[src/rtl/vga_timing_gen.sv]
// Purpose: 640x480@60 raster timing generator with sync/blank decode, colour gating and animation tick.
// Latency: hsync/vsync/display_on lag counter_H/V by PIPE_DELAY pixel ticks; colour_out lags by PIPE_DELAY+1.
// Backpressure: none; the raster free-runs and colour_in is consumed on every pixel tick.
// Ports: clk, reset (synchronous, active-high); colour_in from the frame buffer controller;
//        counter_H/counter_V to the frame buffer controller; hsync/vsync (active low), display_on,
//        colour_out to the VGA pins; frame_tick and anim_phase to the sprite logic.
// Optional: define VGA_TEST_PATTERN_EN to add input test_pattern, which swaps colour_in for a
//        40x40 checkerboard aligned to the 16x12 tile grid.
module vga_timing_gen #(
  parameter int H_ACTIVE    = 640,
  parameter int H_FP        = 16,
  parameter int H_SYNC      = 96,
  parameter int H_BP        = 48,
  parameter int V_ACTIVE    = 480,
  parameter int V_FP        = 10,
  parameter int V_SYNC      = 2,
  parameter int V_BP        = 33,
  parameter int CLK_DIV     = 1,
  parameter int PIPE_DELAY  = 1,
  parameter int ANIM_FRAMES = 30
) (
  input  logic       clk,
  input  logic       reset,
`ifdef VGA_TEST_PATTERN_EN
  input  logic       test_pattern,
`endif
  input  logic       colour_in,
  output logic [9:0] counter_H,
  output logic [9:0] counter_V,
  output logic       hsync,
  output logic       vsync,
  output logic       display_on,
  output logic       colour_out,
  output logic       frame_tick,
  output logic       anim_phase
);

  localparam int H_TOTAL  = H_ACTIVE + H_FP + H_SYNC + H_BP;
  localparam int V_TOTAL  = V_ACTIVE + V_FP + V_SYNC + V_BP;
  localparam int HS_START = H_ACTIVE + H_FP;
  localparam int HS_END   = HS_START + H_SYNC;
  localparam int VS_START = V_ACTIVE + V_FP;
  localparam int VS_END   = VS_START + V_SYNC;
  localparam int DIV_W    = (CLK_DIV > 1) ? $clog2(CLK_DIV) : 1;
  localparam int ANIM_W   = (ANIM_FRAMES > 1) ? $clog2(ANIM_FRAMES) : 1;

  // Counters are 10 bits wide; anything that cannot be counted in them is rejected at elaboration.
  generate
    if (H_TOTAL > 1024 || V_TOTAL > 1024 || PIPE_DELAY < 1 || PIPE_DELAY > 4 ||
        CLK_DIV < 1 || ANIM_FRAMES < 1) begin : g_bad_params
      $error("vga_timing_gen: illegal parameter combination");
    end
  endgenerate

  // Pixel-rate enable
  logic [DIV_W-1:0] div_cnt;
  logic             pix_en;

  assign pix_en = (div_cnt == DIV_W'(CLK_DIV - 1));

  always_ff @(posedge clk) begin
    if (reset) begin
      div_cnt <= '0;
    end else if (pix_en) begin
      div_cnt <= '0;
    end else begin
      div_cnt <= div_cnt + 1'b1;
    end
  end

  // Raster counters
  logic h_last;
  logic v_last;

  assign h_last = (counter_H == 10'(H_TOTAL - 1));
  assign v_last = (counter_V == 10'(V_TOTAL - 1));

  always_ff @(posedge clk) begin
    if (reset) begin
      counter_H <= '0;
      counter_V <= '0;
    end else if (pix_en) begin
      if (h_last) begin
        counter_H <= '0;
        counter_V <= v_last ? 10'd0 : counter_V + 10'd1;
      end else begin
        counter_H <= counter_H + 10'd1;
      end
    end
  end

  // Raw decode; compared as int so a sync end of exactly 1024 does not alias to 0.
  logic hs_raw;
  logic vs_raw;
  logic de_raw;

  assign hs_raw = !((int'(counter_H) >= HS_START) && (int'(counter_H) < HS_END));
  assign vs_raw = !((int'(counter_V) >= VS_START) && (int'(counter_V) < VS_END));
  assign de_raw = (int'(counter_H) < H_ACTIVE) && (int'(counter_V) < V_ACTIVE);

  // Delay line aligning sync/blank with the frame buffer read latency; bit 0 is the newest stage.
  logic [PIPE_DELAY-1:0] hs_pipe;
  logic [PIPE_DELAY-1:0] vs_pipe;
  logic [PIPE_DELAY-1:0] de_pipe;

  always_ff @(posedge clk) begin
    if (reset) begin
      hs_pipe <= '1;
      vs_pipe <= '1;
      de_pipe <= '0;
    end else if (pix_en) begin
      hs_pipe <= PIPE_DELAY'({hs_pipe, hs_raw});
      vs_pipe <= PIPE_DELAY'({vs_pipe, vs_raw});
      de_pipe <= PIPE_DELAY'({de_pipe, de_raw});
    end
  end

  assign hsync      = hs_pipe[PIPE_DELAY-1];
  assign vsync      = vs_pipe[PIPE_DELAY-1];
  assign display_on = de_pipe[PIPE_DELAY-1];

  // Colour source
  logic colour_sel;

`ifdef VGA_TEST_PATTERN_EN
  logic [5:0]            px_in_tile;
  logic [3:0]            tile_col;
  logic [5:0]            line_in_tile;
  logic [3:0]            tile_row;
  logic [PIPE_DELAY-1:0] tp_pipe;
  logic                  tp_raw;

  // Tile counters shadow counter_H/V; tile_col simply wraps in the blanked region beyond column 15.
  assign tp_raw = tile_col[0] ^ tile_row[0];

  always_ff @(posedge clk) begin
    if (reset) begin
      px_in_tile   <= '0;
      tile_col     <= '0;
      line_in_tile <= '0;
      tile_row     <= '0;
      tp_pipe      <= '0;
    end else if (pix_en) begin
      tp_pipe <= PIPE_DELAY'({tp_pipe, tp_raw});
      if (h_last) begin
        px_in_tile <= '0;
        tile_col   <= '0;
        if (v_last) begin
          line_in_tile <= '0;
          tile_row     <= '0;
        end else if (line_in_tile == 6'd39) begin
          line_in_tile <= '0;
          tile_row     <= (tile_row == 4'd11) ? 4'd0 : tile_row + 4'd1;
        end else begin
          line_in_tile <= line_in_tile + 6'd1;
        end
      end else if (px_in_tile == 6'd39) begin
        px_in_tile <= '0;
        tile_col   <= tile_col + 4'd1;
      end else begin
        px_in_tile <= px_in_tile + 6'd1;
      end
    end
  end

  assign colour_sel = test_pattern ? tp_pipe[PIPE_DELAY-1] : colour_in;
`else
  assign colour_sel = colour_in;
`endif

  // Colour gating, frame tick and animation phase
  logic [ANIM_W-1:0] frame_cnt;

  always_ff @(posedge clk) begin
    if (reset) begin
      colour_out <= 1'b0;
      frame_tick <= 1'b0;
      frame_cnt  <= '0;
      anim_phase <= 1'b0;
    end else begin
      frame_tick <= pix_en && h_last && v_last;
      if (pix_en) begin
        colour_out <= colour_sel & display_on;
      end
      if (frame_tick) begin
        if (frame_cnt == ANIM_W'(ANIM_FRAMES - 1)) begin
          frame_cnt  <= '0;
          anim_phase <= ~anim_phase;
        end else begin
          frame_cnt <= frame_cnt + 1'b1;
        end
      end
    end
  end

endmodule
[config.mk]
export PLATFORM = ihp-sg13g2
export DESIGN_NAME = vga_timing_gen
export DESIGN_NICKNAME = d
export VERILOG_FILES = /design/src/rtl/vga_timing_gen.sv
export SDC_FILE = /design/constraint.sdc
export NUM_CORES = 1
export LEC_CHECK = 0
export BUFFER_PORTS_ARGS = -buffer_cell sg13g2_buf_1
export CAP_MARGIN = 25
export CORE_MARGIN = 22
export CORE_UTILIZATION = 45
export CTS_CLUSTER_DIAMETER = 60
export DETAILED_ROUTE_END_ITERATION = 10
export PLACE_DENSITY_LB_ADDON = 0.08
export SYNTH_ARGS = -nofsm -noshare
export SYNTH_HDL_FRONTEND = slang
export SYNTH_SLANG_ARGS = --single-unit
export TNS_END_PERCENT = 50
[constraint.sdc]
create_clock -name clk -period 2.6 [get_ports clk]
set_input_delay 0.52 -clock clk [delete_from_list [all_inputs] [get_ports clk]]
set_output_delay 0.52 -clock clk [all_outputs]
set_load 0.05 [all_outputs]
==> reports/metrics.yaml, run 1 <==
outcome:
  status: "completed"
detailed_routing:
  postRouteAntennaNets: 0
  wire_per_inst_um: 20.3
  wl_metal2_um: 2530
  metal3WireLength_um: 2110
  highest_layer: "Metal4"
  drt_wl_total_um: 4700
  dr_total_vias: 1241
  detail_route.vias_per_cell: 5.37
  firstDrtPassIters: 4
  drt_iter0_markers: 86
  wl_metal4_um: 59
  drc: 0
global_routing:
  grt_pass1_vias: 1258
  grt_usage: 0.0449
  antenna_found_initial: 0
  grt_max_degree: 9
  grt_pass1_wl_um: 7620
  overflow: 0
sta:
  fmaxAchievable_ghz: 0.686
  hold_viol: 0
  drv_fanout: 0
  setup_tns_ns: 0
  tightest_slew_ns: 0.271
  slew_viol_final: 0
  fin_crit_sh: 0.561
  period_needed_ns: 1.46
  max-slew-margin-rel: 0.892
  hold_slack_ns: 0.316
  setup_viol: 0
  grt_setup_unrepaired: "no"
  skew_ns: 0.00435
  fin_ws_ns: 1.14
cts:
  cts_sinks: 32
  h-tree-depth: 3
  cts_tree: "done"
  cts_resized: 0
  hold_buffers: 0
  postCtsSetupBuffers: 0
  cts_buffer_depth: 2
  clk_pin_slew_ns: 0.04
  cts_buffers: 9
  clk_latency_ns: 0.22
  cts_root_buf: "buf_4"
floorplanning:
  boundaryPins: 29
  chipWidth_um: 124
  core_area_um2: 6330
  nWellTaps: 0
  die_area_um2: 15400
  rows: 21
  die_h_um: 124
  start_util: 0.457
critical_path:
  crit_path_end_kind: "flop"
  r2r_cells: 7
  critical-path-max-stage-delay_ns: 0.24
  crit_path_cell_trace: "nor2b_2, and4_1, buf_1, buf_1, nand3_1, or3_1, a21oi_1"
  cpMostUsedCell: "buf_1"
  cp_data_arrival_time_ns: 1.54
  cp_max_fo: 7
  cp_num_buf_inv: 2
  critical_path_class: "reg -> reg"
  crit_family: "simple AND/OR/NAND/NOR gates"
  worstSetupStartpointType: "flop"
  r2r_setup_slack_ns: 1.14
  cp_slowest_cell: "and4_1"
  cp.required_ns: 2.69
  path_depth: 7
pwr:
  combinationalPowerShare: 0.029
  netSwitchingFraction: 0.139
  pwr-share-seq: 0.721
  pwr-share-clk: 0.250
  p_sw_w: 0.000129
  power.density_nw_per_um2: 271
  p_int_w: 0.000798
  power_leakage_nw: 192
  ir_drop_mv: 1.79
synthesis:
  synth_area_um2: 2890
  postSynthRegisterBits: 32
  synthDistinctLibCells: 30
  yosys-top-cells-area: "dfrbpq_1, xor2_1, nor2_1, nand4_1, xnor2_1"
  yosysWarnings: 1
  synth_top_area_frac: 0.542
  yosysSeqAreaShare: 0.542
  synth_top_area_cell: "dfrbpq_1"
  synth_flop_cell: "dfrbpq_1"
  netlist_instances: 163
  avgSynthCellArea_um2: 17.7
finish:
  fin_cells: 231
  utilization: 0.540
  fill_cells: 367
  area_growth_pct: 18.2
  num-nets-final: 236
  antenna_cells: 0
  drive_above_1_share: 0.0563
run:
  maxCapViolations: 0
placement:
  portBuffers: 28
  pre_cts_slack_ns: 1.18
  hpwl_um: 3730
  dp.cells: 222
  place_congestion: 0.508
worst_hold_path:
  hold_path.class: "reg -> reg"
  min_path_cells: 2
power groups by stage:
stage                     registers (W)  clock network [W]   logic, W
final                          0.000669           0.000232  0.0000265
after global routing           0.000669           0.000261  0.0000296
after floorplan                0.000682                  0  0.0000137
after global placement         0.000676                  0  0.0000259
after detailed placement       0.000676                  0  0.0000258
after CTS                      0.000669           0.000242  0.0000260
synth_stat cells, drive strengths merged, types with 4 or more instances:
| master | n |
|---|---|
| and2 | 9 |
| xnor2 | 6 |
| nand3 | 7 |
| xor2 | 13 |
| nor4 | 4 |
| nor2 | 21 |
| inv | 6 |
| a21oi | 6 |
| buf | 5 |
| o21ai | 6 |
| dfrbpq | 32 |
| nand2 | 7 |
| nor2b | 4 |
| nand4 | 11 |
| nor3 | 6 |
| nand2b | 8 |
final timing paths:
kind / start / to
setup / recovery: counter_H[0]$_SDFFE_PP0N_ / counter_V[8]$_SDFFE_PP0P_
hold / removal: display_on$_SDFFE_PP0N_ / display_on$_SDFFE_PP0N_
hold reg to reg: display_on$_SDFFE_PP0N_ / display_on$_SDFFE_PP0N_
setup reg to reg: counter_H[0]$_SDFFE_PP0N_ / counter_V[8]$_SDFFE_PP0P_
layout make-up:
type                    instances  area, um^2  share of cell area
flip-flops and latches         32        1570               0.459
inverters                       6        32.7             0.00956
multi-input cells             118        1210               0.353
tie cells                      33         240              0.0701
clock buffers                   9         131              0.0382
repair buffers                 33         240              0.0701
registers in the layout (all words and copies together), names as in the netlist:
| register | count |
|---|---|
| frame_cnt | 5 |
| colour_out | 1 |
| frame_tick | 1 |
| counter_V | 10 |
| display_on | 1 |
| anim_phase | 1 |
| hsync | 1 |
| counter_H | 10 |
| div_cnt | 1 |
| vsync | 1 |
tightest hold or removal path: cells and delay by family (launching register included):
kind | cells | cell delay, ns
flip-flops | 1 | 0.19
AO/OA/AOI/OAI | 1 | 0.05
AND/OR/NAND/NOR | 1 | 0.04
metrics by stage:
| step | cell area [um^2] | total power, W |
|---|---|---|
| final | 3420 | 0.000927 |
| after global routing | 3420 | 0.000959 |
| after CTS | 3420 | 0.000936 |
| after detailed placement | 3290 | 0.000702 |
| after global placement | 3290 | 0.000702 |
| after floorplan | 3120 | 0.000695 |
metal layers:
metal	track usage	up-vias
Metal1	-	684
Metal3	0.0728	17
Metal2	0.112	540
Metal4	0	0
Metal5	0	-
cells in the final DEF, fill, tap and decap left out, drive strengths merged, types with 2 or more instances in the layout:
cell type  instances
buf               42
dfrbpq            32
tiehi             32
nor2              21
xor2              13
nand4             11
and2               9
nand2b             8
nand2              7
nand3              7
inv                6
xnor2              6
a21oi              6
o21ai              6
nor3               6
nor4               4
nor2b              4
or2                2
a22oi              2
nand3b             2
kinds of logic (layout without fill, tap and decap cells):
logic type      count (synthesis)  count (layout)  share of synthesized area
xor+xnor                       19              19                     0.0954
flops                          32              32                      0.542
compound gates                 15              15                     0.0502
other cells                     2              33                    0.00502
simple gates                   84              84                      0.272
buf+inv                        11              48                     0.0352
Power figures use the tool's default switching activity.
==> inputs of run 2 (changes only) <==
==> constraint.sdc (replaced) <==
create_clock -name clk -period 1.4 [get_ports clk]
set_input_delay 0.28 -clock clk [delete_from_list [all_inputs] [get_ports clk]]
set_output_delay 0.28 -clock clk [all_outputs]
set_load 0.05 [all_outputs]
==> reports/metrics.yaml, run 2 (synthesis results as in run 1) <==
sta:
  setup_tns_ns: 0
  grt_setup_unrepaired: "no"
  setup_viol: 0
  max-slew-margin-rel: 0.882
  skew_ns: 0.00455
  slew_viol_final: 0
  period_needed_ns: 1.26
  tightest_slew_ns: 0.296
  fmaxAchievable_ghz: 0.794
  hold_slack_ns: 0.250
  fin_crit_sh: 0.900
  drv_fanout: 0
  hold_viol: 0
detailed_routing:
  wire_per_inst_um: 20.8
  wl_metal4_um: 66
  firstDrtPassIters: 4
  dr_total_vias: 1249
  postRouteAntennaNets: 0
  drt_wl_total_um: 4860
  drt_iter0_markers: 83
  detail_route.vias_per_cell: 5.34
  wl_metal2_um: 2570
  metal3WireLength_um: 2230
  drc: 0
critical_path:
  cp-startpoint: "counter_H[0]$_SDFFE_PP0N_"
  crit_path_end_kind: "flop"
  cp_slowest_cell: "and4_1"
  r2r_cells: 6
  worstSetupStartpointType: "flop"
  crit_family: "simple AND/OR/NAND/NOR gates"
  critical-path-max-stage-delay_ns: 0.28
  cp_data_arrival_time_ns: 1.35
  cp_num_buf_inv: 1
  r2r_start: "counter_H[0]$_SDFFE_PP0N_"
  critical_path_class: "reg -> reg"
  cp.required_ns: 1.49
  cp_max_fo: 7
  r2r-end: "counter_V[6]$_SDFFE_PP0P_"
  r2r_setup_slack_ns: 0.14
  crit_path_cell_trace: "nor2b_2, and4_1, buf_1, nand4_1, xor2_1, nor2_1"
finish:
  area_growth_pct: 19.0
  reg_top3: "counter_H x10, counter_V x10, frame_cnt x5"
  num-nets-final: 239
  antenna_cells: 0
  drive_above_1_share: 0.0556
  final_area_um2: 3440
  final_common_cell: "buf_1"
  fill_cells: 361
  final_cell_mix: "buf_1, dfrbpq_1, tiehi"
cts:
  clk_latency_ns: 0.21
  cts_tree: "done"
  cts_root_buf: "buf_4"
  clk_pin_slew_ns: 0.04
  hold_buffers: 0
  cts_buffer_depth: 2
  h-tree-depth: 3
  cts_buffers: 9
  postCtsSetupBuffers: 0
  cts_resized: 0
  cts_sinks: 32
worst_hold_path:
  min_from: "colour_in"
  min_to: "colour_out$_SDFFE_PP0N_"
  hold_path.class: "in -> reg"
  min_path_cells: 3
pwr:
  power.density_nw_per_um2: 503
  ir_drop_mv: 3.05
  p_sw_w: 0.000247
  pwr-share-clk: 0.253
  pwr-share-seq: 0.718
  p_int_w: 0.00148
  netSwitchingFraction: 0.143
  combinationalPowerShare: 0.029
  finalPower_w: 0.00173
  power_leakage_nw: 191
global_routing:
  overflow: 0
  grt_pass1_vias: 1326
  grt_usage: 0.0469
  grt_pass1_wl_um: 8060
  antenna_found_initial: 0
  grt_max_degree: 9
floorplanning:
  chipWidth_um: 124
  start_util: 0.457
  core_area_um2: 6330
  die_h_um: 124
  nWellTaps: 0
  die_area_um2: 15400
  boundaryPins: 29
  rows: 21
outcome:
  status: "completed"
placement:
  place_congestion: 0.512
  place_area_um2: 3310
  portBuffers: 28
  hpwl_um: 3890
run:
  maxCapViolations: 0
==> run 2: cell count changes in the layout (fill, tap and decap cells not counted), sizes merged <==
cell  change
buf       +3
==> run 2: routing by layer <==
layer,share of wire,track usage,vias to the layer above
Metal3,0.46,0.0765,11
Metal2,0.53,0.116,549
Metal1,-,-,689
Metal5,0,0,-
Metal4,0.014,0,0
==> run 2: layout make-up <==
type,count,area [um^2],area share
flip-flops and latches,32,1570,0.456
multi-input cells,118,1210,0.351
repair buffers,36,261,0.0760
tie cells,33,240,0.0697
clock buffers,9,131,0.0380
inverters,6,32.7,0.00950
==> run 2: metrics by stage <==
stage	setup slack, ns	instances	util
after floorplan	0.136	194	-
after global placement	0.192	225	0.523
after detailed placement	0.160	225	0.523
after CTS	0.147	234	0.544
after global routing	0.0446	234	0.544
final	0.140	234	0.544
==> run 2: worst max-delay path by stage <==
stage                                endpoint  slack, ns  cells past startpoint
floorplan           counter_H[8]$_SDFFE_PP0N_       0.14                      7
global placement    counter_V[0]$_SDFFE_PP0P_       0.19                      6
detailed placement  counter_H[8]$_SDFFE_PP0N_       0.16                      6
CTS                 counter_H[8]$_SDFFE_PP0N_       0.15                      6
global route        counter_V[3]$_SDFFE_PP0P_       0.04                      5
finish              counter_V[6]$_SDFFE_PP0P_       0.14                      6
==> run 2: worst min-delay path: stages <==
cell     delay, ns
buf_1         0.05
a22oi_1       0.06
nor2_1        0.04
==> run 2: power groups by stage <==
stage | logic, W | registers (W) | clock network [W]
2_1_floorplan | 0.0000254 | 0.00127 | 0
3_3_place_gp | 0.0000494 | 0.00125 | 0
3_5_place_dp | 0.0000497 | 0.00126 | 0
4_1_cts | 0.0000498 | 0.00124 | 0.000457
5_1_grt | 0.0000564 | 0.00124 | 0.000490
6_report | 0.0000502 | 0.00124 | 0.000437
